===== src/rtl/mod_arith_pkg.sv =====
// Shared modular-arithmetic definitions for the NTT/FFT datapath.
// Used by the modular subtractor, the modular adder and the butterfly.
package mod_arith_pkg;

   localparam int DW     = 32;
   localparam int DW_EXT = DW + 1;

   typedef logic [DW-1:0]     data_t;
   typedef logic [DW_EXT-1:0] ext_t;

   // Stage-1 payload: the raw difference plus the modulus it must be folded with.
   typedef struct packed {
      data_t q;
      ext_t  diff;
   } sub_s1_t;

   // Fold a DW_EXT-bit difference back into [0, q): a set borrow bit means the
   // difference went negative, so adding q (mod 2^DW) restores the residue.
   function automatic data_t mod_fold(input ext_t diff, input data_t q);
      data_t res;
      if (diff[DW] == 1'b1) begin
         res = diff[DW-1:0] + q;
      end else begin
         res = diff[DW-1:0];
      end
      return res;
   endfunction

endpackage


===== src/rtl/sub_mod_stage_reg.sv =====
// Data + valid register slice with a shared enable.
// Valid follows upstream whenever enabled; data only moves on a valid transfer.
module sub_mod_stage_reg #(
   parameter int W = 8
) (
   input  logic         clk,
   input  logic         rst_n,
   input  logic         en_i,
   input  logic         valid_i,
   input  logic [W-1:0] data_i,
   output logic         valid_o,
   output logic [W-1:0] data_o
);

   logic         valid_q;
   logic [W-1:0] data_q;

   // Valid bit: reloaded from upstream every enabled cycle, held otherwise.
   always_ff @(posedge clk or negedge rst_n) begin
      if (!rst_n) begin
         valid_q <= 1'b0;
      end else if (en_i) begin
         valid_q <= valid_i;
      end else begin
         valid_q <= valid_q;
      end
   end

   // Payload: captured only when a valid item actually enters the slice.
   always_ff @(posedge clk or negedge rst_n) begin
      if (!rst_n) begin
         data_q <= '0;
      end else if (en_i && valid_i) begin
         data_q <= data_i;
      end else begin
         data_q <= data_q;
      end
   end

   assign valid_o = valid_q;
   assign data_o  = data_q;

endmodule


===== src/rtl/sub_mod_pipe.sv =====
// Two-stage pipelined modular subtractor: result = (a_in - b_in) mod q.
// Stage 1 forms the borrow-extended difference and snapshots q; stage 2 folds.
// Full valid/ready backpressure; the modulus register only loads when idle.
module sub_mod_pipe
   import mod_arith_pkg::*;
(
   input  logic          clk,
   input  logic          rst_n,
   input  logic          q_load,
   input  logic [DW-1:0] q_in,
   output logic          q_busy,
   output logic          q_err,
   input  logic          in_valid,
   output logic          in_ready,
   input  logic [DW-1:0] a_in,
   input  logic [DW-1:0] b_in,
   output logic          out_valid,
   input  logic          out_ready,
   output logic [DW-1:0] result
);

   logic    v1_s;
   logic    v2_s;
   logic    en1_s;
   logic    en2_s;
   sub_s1_t s1_d;
   sub_s1_t s1_q;
   data_t   s2_d;
   data_t   q_q;
   data_t   q_d;
   logic    q_err_q;
   logic    q_err_d;

   // Backpressure chain: a stage may load when it is empty or its consumer drains it.
   assign en2_s    = !v2_s || out_ready;
   assign en1_s    = !v1_s || en2_s;
   assign in_ready = en1_s;

   // Stage-1 payload: borrow-extended difference plus the modulus in force now,
   // so later modulus reloads never disturb in-flight pairs.
   always_comb begin
      s1_d      = '0;
      s1_d.q    = q_q;
      s1_d.diff = {1'b0, a_in} - {1'b0, b_in};
   end

   sub_mod_stage_reg #(
      .W($bits(sub_s1_t))
   ) u_stage1 (
      .clk     (clk),
      .rst_n   (rst_n),
      .en_i    (en1_s),
      .valid_i (in_valid && en1_s),
      .data_i  (s1_d),
      .valid_o (v1_s),
      .data_o  (s1_q)
   );

   // Stage-2 payload: fold the negative differences back into [0, q).
   always_comb begin
      s2_d = '0;
      s2_d = mod_fold(s1_q.diff, s1_q.q);
   end

   sub_mod_stage_reg #(
      .W(DW)
   ) u_stage2 (
      .clk     (clk),
      .rst_n   (rst_n),
      .en_i    (en2_s),
      .valid_i (v1_s),
      .data_i  (s2_d),
      .valid_o (v2_s),
      .data_o  (result)
   );

   assign out_valid = v2_s;

   // Any pending or arriving pair blocks a modulus change.
   assign q_busy = v1_s || v2_s || in_valid;

   // Modulus load decision: accept when idle, otherwise flag a sticky error.
   always_comb begin
      q_d     = q_q;
      q_err_d = q_err_q;
      if (q_load) begin
         if (!q_busy) begin
            q_d     = q_in;
            q_err_d = 1'b0;
         end else begin
            q_err_d = 1'b1;
         end
      end else begin
         q_d     = q_q;
         q_err_d = q_err_q;
      end
   end

   // Modulus and load-error registers.
   always_ff @(posedge clk or negedge rst_n) begin
      if (!rst_n) begin
         q_q     <= '0;
         q_err_q <= 1'b0;
      end else begin
         q_q     <= q_d;
         q_err_q <= q_err_d;
      end
   end

   assign q_err = q_err_q;

endmodule


===== config.mk =====
export PLATFORM = asap7
export DESIGN_NAME = sub_mod_pipe
export DESIGN_NICKNAME = d
export VERILOG_FILES = /design/src/rtl/mod_arith_pkg.sv /design/src/rtl/sub_mod_stage_reg.sv /design/src/rtl/sub_mod_pipe.sv
export SDC_FILE = /design/constraint.sdc
export NUM_CORES = 1
export LEC_CHECK = 0
export ABC_AREA = 1
export ABC_CLOCK_PERIOD_IN_PS = 530
export BUFFER_PORTS_ARGS = -buffer_cell BUFx4_ASAP7_75t_R
export CELL_PAD_IN_SITES_DETAIL_PLACEMENT = 0
export CELL_PAD_IN_SITES_GLOBAL_PLACEMENT = 1
export CORE_MARGIN = 0.5
export CORE_UTILIZATION = 52
export CORNER = BC
export DETAILED_ROUTE_END_ITERATION = 16
export MAX_ROUTING_LAYER = M5
export PLACE_DENSITY_LB_ADDON = 0.1
export SYNTH_ARGS = -nofsm -noshare
export SYNTH_HDL_FRONTEND = slang
export SYNTH_SLANG_ARGS = --single-unit

===== constraint.sdc =====
# times in ps, capacitances in fF
create_clock -name clk -period 530 [get_ports clk]
set_clock_uncertainty 20 [all_clocks]
set_input_delay 106 -clock clk [delete_from_list [all_inputs] [get_ports clk]]
set_output_delay 106 -clock clk [all_outputs]
set_load 2 [all_outputs]

; ---- Word level (Yosys, flattened, before mapping)
; Cells that the tools add are included.
[word_totals]
output_inout_bits = 36
reg_bits = 132
[op_classes]
bitwise_logic = 1
mux = 2
n_reduce_logical = 10
addsub = 2
[ops]
columns = op, n
row1 = subtractor 32 x 32 -> 33 bit, 1
row2 = adder 32 bit, 1
row3 = 2-to-1 mux 32 bit, 1
row4 = logical OR 1 bit, 4
row5 = logical AND 1 bit, 3
row6 = logical NOT 1 bit, 2
row7 = AND reduction 2 bit, 1
row8 = 2-to-1 mux 1 bit, 1
row9 = inverter 1 bit, 1

; ---- Logic depth before layout (Yosys ltp)
; Gate-level depths: netlist of the first run.
[depth]
depth_word = 5
ltp_mapped = 14
depth_no_buf = 14

; ---- Hierarchy
; Synthesis of the first run repeated with hierarchy kept, for this count alone.
[unflattened]
hier_cells = 1733
area_unflattened_um2 = 207.065
[modules_own_cells]
columns = mod, area_each_um2, n_inst, seq_area_each_um2, cells_per_inst
row1 = sub_mod_pipe, 116.975, 1, 12.510, 1096
row2 = sub_mod_stage_reg (u_stage1), 59.647, 1, 25.019, 425
row3 = sub_mod_stage_reg (u_stage2), 30.443, 1, 12.510, 212

; ---- Worst setup path before layout of the first run
; Ideal clock, no wire load.
[synth_path]
path_kind = input to register
startpoint = in a_in[0]
endpoint = reg u_stage1.data_q[14] (netlist: u_stage1.data_o[14])
stages = 10
t_arrival_ps = 264.6
setup_slack_ps = 230.7
path_buffers = 0
setup_time_ps = 14.8
path_cell_list = INVx1 -> NAND2x1 -> INVx1 -> FAx1 -> NAND3x1 -> NAND2x1 -> NAND2x1 -> NAND2x1 -> XOR2x2 -> AO21x1
[synth_between]
elab_chain_cells = 1
[synth_lines]
columns = element, line
row1 = "start, declared", sub_mod_pipe.sv:15  ; input logic [DW-1:0] a_in,
row2 = subtractor 32 x 32 -> 33 bit, sub_mod_pipe.sv:44  ; s1_d.diff = {1'b0, a_in} - {1'b0, b_in};
row3 = "end signal, assigned", sub_mod_stage_reg.sv:34  ; data_q <= data_i;
row4 = "end signal, assigned", sub_mod_stage_reg.sv:36  ; data_q <= data_q;
row5 = "end, declared", sub_mod_stage_reg.sv:16  ; logic [W-1:0] data_q;
; Every way passes these cells.
; A chain may end at the register's enable or synchronous reset.

; ---- Worst setup path in the final report of the first run
[layout_path]
startpoint = reg u_stage2.valid_q (netlist: u_stage2.valid_o)
endpoint = out in_ready
[layout_between]
elab_chain_cells = 3
[layout_lines]
columns = element, line
row1 = "start, declared", sub_mod_stage_reg.sv:15  ; logic valid_q;
row2 = "start signal, assigned", sub_mod_stage_reg.sv:23  ; valid_q <= valid_i;
row3 = "start signal, assigned", sub_mod_stage_reg.sv:25  ; valid_q <= valid_q;
row4 = logical NOT 1 bit, sub_mod_pipe.sv:35  ; assign en2_s = !v2_s || out_ready;
row5 = logical OR 1 bit, sub_mod_pipe.sv:35
row6 = logical OR 1 bit, sub_mod_pipe.sv:36  ; assign en1_s = !v1_s || en2_s;
row7 = "end, declared", sub_mod_pipe.sv:14  ; output logic in_ready,
; Every way passes these cells.

==> results.json, run 1 <==
{
  "place.gp.congestion": 0.6059,
  "synth_comb_area_leader": "compound AO/OA/AOI/OAI gates",
  "max_cap_violations": 0,
  "r2r_setup_slack_ps": 264,
  "die_w_microns": 19.31,
  "crit_type": "register to output pin",
  "grt_max_degree": 113,
  "core_sq_um": 330.2,
  "num_rows": 67,
  "fillers": 1946,
  "p_leak_uw": 0.1085,
  "r2r-end": "u_stage2.data_o[30]",
  "status": "completed",
  "required_ps": 404,
  "num_io_pins": 137,
  "grt_pass1_wl_microns": 5509,
  "max_freq_mhz": 2708,
  "via_per_inst": 6.491,
  "drtIter0Drc": 174,
  "cts_max_level": 4,
  "layout_commonest_cell": "INVx1",
  "ys_ff_latch": 132,
  "worst_slew_pin_slew_ps": 278.8,
  "synth_cells": 1422,
  "drcViolationCount": 0,
  "yosys-top-cells-area": "DFFASRHQNx1 29%, OAI21x1 11%, NAND2x1 9.5%",
  "syn_area_sq_um": 174.2,
  "cts_tree": "done",
  "yosysWarnings": 1,
  "wl_per_cell_microns": 1.829,
  "rsz0062_at_grt": "no",
  "clock_latency_ps": 63,
  "cts_buffers": 17,
  "reg2reg_depth": 11,
  "clock_path_buffers": 2,
  "power_uw": 2149,
  "seq_area_frac_synth_pct": 28.72,
  "tns_ps": 0,
  "clock-sinks": 132,
  "post-route-period-util_pct": 69.67,
  "clockRootBuffer": "BUFx4",
  "worstReg2RegStart": "u_stage1.data_o[1]",
  "post_cts.repair.setup_buffers": 0,
  "arrival_ps": 243,
  "drive_gt1_share_pct": 27.75,
  "hold_buffers": 0,
  "post-place-ws_ps": 158.8,
  "max_slew_margin_pct": 12.86,
  "setup_viol": 0,
  "wl_microns": 3337,
  "setup.worst_path.end_class": "output pin",
  "ff_latch_area_sq_um": 50.04,
  "syn2layout_area_growth_pct": 15.20,
  "grt_pass1_vias": 11230,
  "first_pass_iters": 3,
  "min_to": "u_stage1.data_o[64]",
  "postPlaceCellArea_sq_um": 195.7,
  "period_needed_ps": 369.2,
  "synthAdderAreaFrac_pct": 0.7614,
  "post_cts_resized": 0,
  "hold_path.class": "register to register",
  "multi_input_area_sq_um": 109.9,
  "whs_path_depth": 1,
  "fin_util_pct": 60.80,
  "synth_xor_area_share_pct": 8.150,
  "diodes": 0,
  "hpwl_microns": 2810,
  "nNetsFinal": 1781,
  "ys_async_sr_fraction_pct": 100.0,
  "yosys.area_share.simple_pct": 25.81,
  "synth_compound_area_share_pct": 28.27,
  "overflow": 0,
  "path_clk_slew_ps": 12,
  "synth_top_area_share_pct": 28.72,
  "die_h_microns": 19.31,
  "grt_use_total_pct": 15.25,
  "power_per_cell_area_nw_per_um2": 10710,
  "final_antenna_net_count": 0,
  "hold_violations": 0,
  "final_cell_area_sq_um": 200.7,
  "critPathMaxFanout": 21,
  "synth_area_leader_cell": "DFFASRHQNx1",
  "slew_violations": 0,
  "critPathLaunchType": "register",
  "setup_ws_ps": 160.8,
  "vias": 11840,
  "peakVddDrop_mv": 3.315,
  "synth.avg_cell_area_sq_um": 0.1225,
  "layout.cells.most_common_list": "228 x INVx1, 188 x NAND2x1, 170 x OAI21x1",
  "synth-main-ff-cell": "DFFASRHQNx1",
  "die-area_sq_um": 372.7,
  "min_from": "q_q[31]",
  "port_buffers": 136,
  "synth_cell_type_count": 33,
  "start_util_pct": 52.77
}
routing by layer:
| layer | global-route usage, % | vias up | share of wire [%] | wire length [microns] |
|---|---|---|---|---|
| M1 | - | 4844 | - | - |
| M2 | 29.08 | 6470 | 42 | 1387 |
| M3 | 24.09 | 443 | 51 | 1701 |
| M4 | 1.565 | 82 | 5.2 | 175 |
| M5 | 2.336 | 0 | 2.2 | 72 |
| M6 | - | 0 | 0 | 0 |
| M7 | - | - | 0 | 0 |
through the flow:
step	hold slack, ps	cells
after floorplan	16.87	1553
after global placement	18.04	1793
after detailed placement	18.47	1793
after CTS	17.06	1824
after global routing	16.71	1824
final	16.41	1824
power breakdown:
| group | internal, uW | switching [uW] | leakage [uW] | total [uW] |
|---|---|---|---|---|
| combinational | 499 | 676 | 0.0883 | 1180 |
| sequential | 485 | 107 | 0.0158 | 591 |
| clock | 207 | 175 | 0.00437 | 382 |
| total | 1190 | 958 | 0.109 | 2150 |
registers in the layout, summed over array words and instances, names as in the netlist:
signal            cells
q_err                 1
q_q                  32
u_stage1.data_o      65
u_stage1.valid_o      1
u_stage2.data_o      32
u_stage2.valid_o      1
cells by family (layout without fill, tap and decap cells):
group / after synthesis / count (layout)
fa+ha+maj: 9 / 9
xor+xnor: 88 / 88
buf+inv: 291 / 428
flops: 132 / 132
other cells: 1 / 132
simple gates: 450 / 450
compound gates: 451 / 451
synthesized netlist by cell type (3+ instances only):
cell type,number
OAI21x1,170
AOI21x1,115
BUFx2,33
XNOR2x1,3
NAND3x1,13
XNOR2x2,36
NOR2x1,131
INVx1,228
AND3x1,3
XOR2x2,46
MAJx2,7
OAI22x1,4
OR2x2,12
OA21x2,70
INVx2,26
NAND2x1,189
NAND2x2,35
NOR3x1,8
DFFASRHQNx1,132
AND2x2,24
NOR2x2,33
AO21x1,87
XOR2x1,3
how the worst max path moves through the flow:
stage,start,to,slack [ps],cells past startpoint
4_1_cts,u_stage2.valid_o,in_ready,155,4
6_report,u_stage2.valid_o,in_ready,161,4
3_3_place_gp,out_ready,in_ready,161,5
5_1_grt,u_stage2.valid_o,in_ready,148,4
3_5_place_dp,out_ready,in_ready,159,5
2_1_floorplan,a_in[0],u_stage1.data_o[14],231,10
area by class of cell:
| cell class | count | area share (%) |
|---|---|---|
| sequential | 132 | 24.93 |
| timing repair buffer | 143 | 7.278 |
| tap | 134 | 1.947 |
| clock inverter | 13 | 0.7118 |
| inverter | 254 | 5.723 |
| clock buffer | 18 | 1.794 |
| tie | 132 | 2.876 |
| multi-input combinational | 998 | 54.74 |
critical path, cell delays in order, from the launching register on:
cell	delay (ps)
DFFASRHQNx1	52
NOR2x1	19
AND2x2	23
INVx1	47
BUFx4	38
(Power assumes the default switching activity.)
==> inputs of run 2 (changes only) <==
Settings changed: ABC_CLOCK_PERIOD_IN_PS 530 to 350, CORE_UTILIZATION 52 to 48.
Clock period 530 ps to 350 ps, I/O delays scaled along.
==> run 2 against run 1 <==
Critical path depth unchanged. Sequential cell count unchanged. Worst hold slack got worse by 12 ps. Core utilization decreased by 4.2 points. Die area up 7.9%. Setup slack got worse by 86 ps. Non-clock buffer count increased by 17. Sequential share of layout area down 0.33 points. Clock power up 60%. Highest routed layer unchanged.
==> results.json, run 2 (same netlist as run 1, synthesis figures left out) <==
{
  "port_buffers": 136,
  "p_leak_uw": 0.1102,
  "num_rows": 70,
  "worst_slew_pin_slew_ps": 142.7,
  "cts_buffers": 17,
  "rsz0062_at_grt": "no",
  "drcViolationCount": 0,
  "final_antenna_net_count": 0,
  "crit_chain": "NOR2x1, AND2x2, INVx1, BUFx4",
  "cts_tree": "done",
  "hold_path.class": "input pin to register",
  "crit_path_start": "u_stage2.valid_o",
  "wl_per_cell_microns": 1.875,
  "power_per_cell_area_nw_per_um2": 16160,
  "status": "completed",
  "clockRootBuffer": "BUFx4",
  "max_slew_margin_pct": 55.39,
  "drive_gt1_share_pct": 28.51,
  "grt_use_total_pct": 14.07,
  "arrival_ps": 186,
  "start_util_pct": 48.50,
  "core_sq_um": 359.3,
  "via_per_inst": 6.432,
  "clock_latency_ps": 64,
  "peakVddDrop_mv": 5.361,
  "slew_violations": 0,
  "crit_type": "register to output pin",
  "place.gp.congestion": 0.6078,
  "largest_register_ffs": 65,
  "clock-sinks": 132,
  "die_h_microns": 20.05,
  "clock_path_buffers": 2,
  "grt_pass1_vias": 11410,
  "num_io_pins": 137,
  "layout.cells.most_common_list": "228 x INVx1, 188 x NAND2x1, 170 x OAI21x1",
  "drtIter0Drc": 154,
  "crit_family": "flip-flops",
  "die-area_sq_um": 402.1,
  "worst-path-buf-inv": 2,
  "critPathMaxFanout": 4,
  "min_from": "q_in[6]",
  "worstReg2RegStart": "u_stage1.data_o[1]",
  "required_ps": 260,
  "vias": 11890,
  "hpwl_microns": 2972,
  "diodes": 0,
  "period_needed_ps": 275.7,
  "cpPeakStageDelay_ps": 52,
  "grt_max_degree": 63,
  "post_cts.repair.setup_buffers": 0,
  "overflow": 0,
  "critPathLaunchType": "register",
  "setup.worst_path.end_class": "output pin",
  "grt_pass1_wl_microns": 5592,
  "first_pass_iters": 3,
  "path_clk_slew_ps": 13,
  "max_freq_mhz": 3627,
  "max_cap_violations": 0,
  "die_w_microns": 20.05,
  "post-route-period-util_pct": 78.77,
  "tns_ps": 0,
  "hold-worst-slack_ps": 4.475,
  "cts_max_level": 4,
  "setup_viol": 0,
  "nNetsFinal": 1798,
  "syn2layout_area_growth_pct": 16.77,
  "wl_microns": 3465,
  "hold_violations": 0,
  "cp_slowest_cell": "DFFASRHQNx1",
  "layout_commonest_cell": "INVx1"
}
run 2: cell count changes in the layout (fill, tap and decap cells not counted), sizes merged:
cell | before | now
CKINVDC | 1 | 4
INV | 266 | 263
BUF | 161 | 179
run 2: timing repair:
item | CTS | global route
hold buffers | 1 | 7
gates resized for setup | 0 | 0
endpoints found under the hold margin | 1 | 9
run 2: stage by stage:
step                std cells  power (uW)  util (%)  worst slack, ps  area [sq um]
finish                   1848        3288     56.64            74.29         203.5
global route             1848        3409     56.64            65.07         203.5
CTS                      1841        3301     56.49            71.36         203.0
detailed placement       1808        2692     54.81            54.47         196.9
global placement         1808        2681     54.81            56.13         196.9
floorplan                1553        2391         -            86.68         180.0
run 2: power breakdown:
part	internal [uW]	leakage [uW]	switching (uW)
logic	757	0.0897	1030
registers	732	0.0158	162
clock network	333	0.00468	277
total	1820	0.110	1470
run 2: area by class of cell:
| class | count | area (sq um) |
|---|---|---|
| fill | 2057 | 155.8 |
| tap | 140 | 4.082 |
| timing repair buffer | 160 | 16.21 |
| clock buffer | 19 | 3.776 |
| inverter | 254 | 11.49 |
| clock inverter | 13 | 2.202 |
| tie | 132 | 5.774 |
| multi-input combinational | 998 | 109.9 |
| sequential | 132 | 50.04 |
run 2: worst paths after layout:
kind	to	slack, ps	cells after the start
worst min register to register	u_stage1.data_o[46]	14	1
min in group asynchronous	q_err	7	2
max in group asynchronous	u_stage1.data_o[48]	206	3
worst min-delay path	q_q[6]	4	2
worst max register to register	u_stage2.data_o[30]	83	11
worst max-delay path	in_ready	74	4
run 2: routing by layer:
metal / vias up / part of all wire (%) / routed length [microns] / GRT usage [%]
M1: 4878 / - / - / -
M2: 6534 / 44 / 1513 / 27.10
M3: 388 / 50 / 1745 / 21.76
M4: 87 / 4.0 / 138 / 1.761
M5: 0 / 2.0 / 68 / 2.139
M6: 0 / 0 / 0 / -
M7: - / 0 / 0 / -
==> inputs of run 3 (changes only) <==
Settings changed: ABC_CLOCK_PERIOD_IN_PS 350 to 230, CORE_UTILIZATION 48 to 43.
Clock period 350 ps to 230 ps, I/O delays scaled along.
==> run 3 against run 2 <==
Cell count grew 19%. Design area is 15% higher. Non-clock buffer count is 335 higher. Routed wire length up 11%. Setup slack worse by 96 ps. First-iteration DRC count rose by 15%. The run now ends with negative setup slack unresolved. Worst hold slack better by 0.56 ps. Core utilization is 1.6 points higher. Sequential share of layout area shrank 3.2 points. Global-route usage grew 0.056 points.
==> results.json, run 3 (same netlist as run 1, synthesis figures left out) <==
{
  "layout.cells.most_common_list": "242 x BUFx3, 217 x INVx1, 185 x NAND2x1",
  "layout_commonest_cell": "BUFx3",
  "grt_max_degree": 45,
  "largest_register_ffs": 65,
  "cpPeakStageDelay_ps": 60,
  "max_freq_mhz": 3973,
  "cp_slowest_cell": "DFFASRHQNx1",
  "worstReg2RegStart": "u_stage1.data_o[5]",
  "clock-sinks": 132,
  "min_from": "in_valid",
  "drive_gt1_share_pct": 40.97,
  "critPathMaxFanout": 5,
  "hpwl_microns": 3310,
  "grt_pass1_vias": 12750,
  "r2r_setup_slack_ps": -22,
  "die-area_sq_um": 446.5,
  "die_h_microns": 21.13,
  "peakVddDrop_mv": 6.992,
  "slew_violations": 0,
  "rsz0062_at_grt": "yes",
  "setup_ws_ps": -21.71,
  "required_ps": 261,
  "worst_slew_pin_slew_ps": 113.1,
  "clockRootBuffer": "BUFx4",
  "via_per_inst": 6.066,
  "vias": 13290,
  "power_uw": 5462,
  "drcViolationCount": 0,
  "postPlaceCellArea_sq_um": 219.4,
  "syn2layout_area_growth_pct": 34.10,
  "place.gp.congestion": 0.6229,
  "final_antenna_net_count": 0,
  "nNetsFinal": 2133,
  "hold_violations": 0,
  "arrival_ps": 283,
  "reg2reg_depth": 10,
  "path_common_cell": "OAI21x1",
  "wl_microns": 3829,
  "period_needed_ps": 251.7,
  "cts_max_level": 4,
  "grt_pass1_wl_microns": 6219,
  "crit_chain": "XOR2x2, NAND2x2, NAND2x2, OAI21x1, OAI21x1, NAND2x1, NAND2x1, AND2x2, NOR2x1, OAI21x1",
  "max_cap_violations": 0,
  "first_pass_iters": 4,
  "die_w_microns": 21.13,
  "status": "finished with violations",
  "num_rows": 74,
  "final_cell_area_sq_um": 233.7,
  "cts_buffers": 17,
  "worst-path-buf-inv": 0,
  "setup.worst_path.end_class": "register",
  "power_per_cell_area_nw_per_um2": 23370,
  "path_clk_slew_ps": 13,
  "clock_latency_ps": 66,
  "hold-worst-slack_ps": 5.038,
  "setup_viol": 27,
  "crit_type": "register to register",
  "r2r-end": "u_stage2.data_o[26]",
  "num_io_pins": 137,
  "core_sq_um": 401.4,
  "hold_path.class": "input pin to register",
  "cts_tree": "done",
  "diodes": 0,
  "start_util_pct": 43.41,
  "crit_family": "simple AND/OR/NAND/NOR gates",
  "overflow": 0,
  "drtIter0Drc": 177,
  "max_slew_margin_pct": 64.65,
  "wl_per_cell_microns": 1.748,
  "clock_path_buffers": 2,
  "port_buffers": 136,
  "min_to": "u_stage1.valid_o",
  "p_leak_uw": 0.1355,
  "post-route-period-util_pct": 109.4,
  "failed_checks": "negative setup slack",
  "whs_path_depth": 3,
  "critPathLaunchType": "register",
  "grt_use_total_pct": 14.12
}
run 3: changes by cell type in the layout (fill, tap and decap cells not counted), moves of 2 or more:
cell,previous run,this run
NAND2x2,36,39
INVx3,2,7
BUFx4,137,134
NAND2x1,188,185
INVx1,228,217
BUFx6f,6,34
BUFx3,10,242
BUFx2,8,86
INVx5,7,5
INVx2,26,35
run 3: how the worst max path moves through the flow:
stage / slack, ps / start / depth (start not counted) / to
3_5_place_dp: -28 / a_in[0] / 13 / u_stage1.data_o[22]
2_1_floorplan: -5 / u_stage1.data_o[33] / 11 / u_stage2.data_o[16]
4_1_cts: -24 / u_stage1.data_o[5] / 10 / u_stage2.data_o[26]
3_3_place_gp: -28 / a_in[0] / 13 / u_stage1.data_o[22]
6_report: -22 / u_stage1.data_o[5] / 10 / u_stage2.data_o[26]
5_1_grt: -30 / u_stage1.data_o[33] / 11 / u_stage2.data_o[16]
run 3: metal layers:
layer	GRT usage, %	routed length [microns]	vias up
M2	26.39	1572	7135
M1	-	-	5548
M3	22.14	1933	511
M4	1.912	233	96
M5	2.535	91	0
M7	-	0	-
M6	-	0	0
run 3: what timing repair did:
action,CTS,global route
pin swaps,20,18
endpoints found under the setup margin,29,35
setup buffers,15,7
gates resized for setup,13,7
gates cloned,0,0
hold endpoints to repair,61,6
hold buffers,80,6
run 3: layout make-up:
class / instances / area [sq um]
inverter: 254 / 11.72
fill: 2306 / 167.7
clock inverter: 15 / 2.289
sequential: 132 / 50.04
tie: 132 / 5.774
timing repair buffer: 495 / 45.97
clock buffer: 17 / 3.368
multi-input combinational: 998 / 110.2
tap: 148 / 4.316
run 3: stage by stage:
step	TNS (ps)	instances	util (%)	setup slack, ps
2_1_floorplan	-22.23	1553	-	-5.299
3_3_place_gp	-622.7	2054	54.65	-27.60
3_5_place_dp	-708.0	2054	54.65	-28.16
4_1_cts	-440.2	2181	57.96	-24.23
5_1_grt	-589.0	2191	58.22	-30.05
6_report	-399.2	2191	58.22	-21.71
run 3: worst register-to-register path, delay by kind of cell, from the launching register on:
kind,cells,stage delay [ps]
AND/OR/NAND/NOR,6,72
flip-flops,1,60
AO/OA/AOI/OAI,3,45
XOR/XNOR,1,42
run 3: power by group:
group / switching (uW) / internal (uW)
Sequential: 182 / 1110
Combinational: 1740 / 1550
Clock: 415 / 460
Total: 2340 / 3120
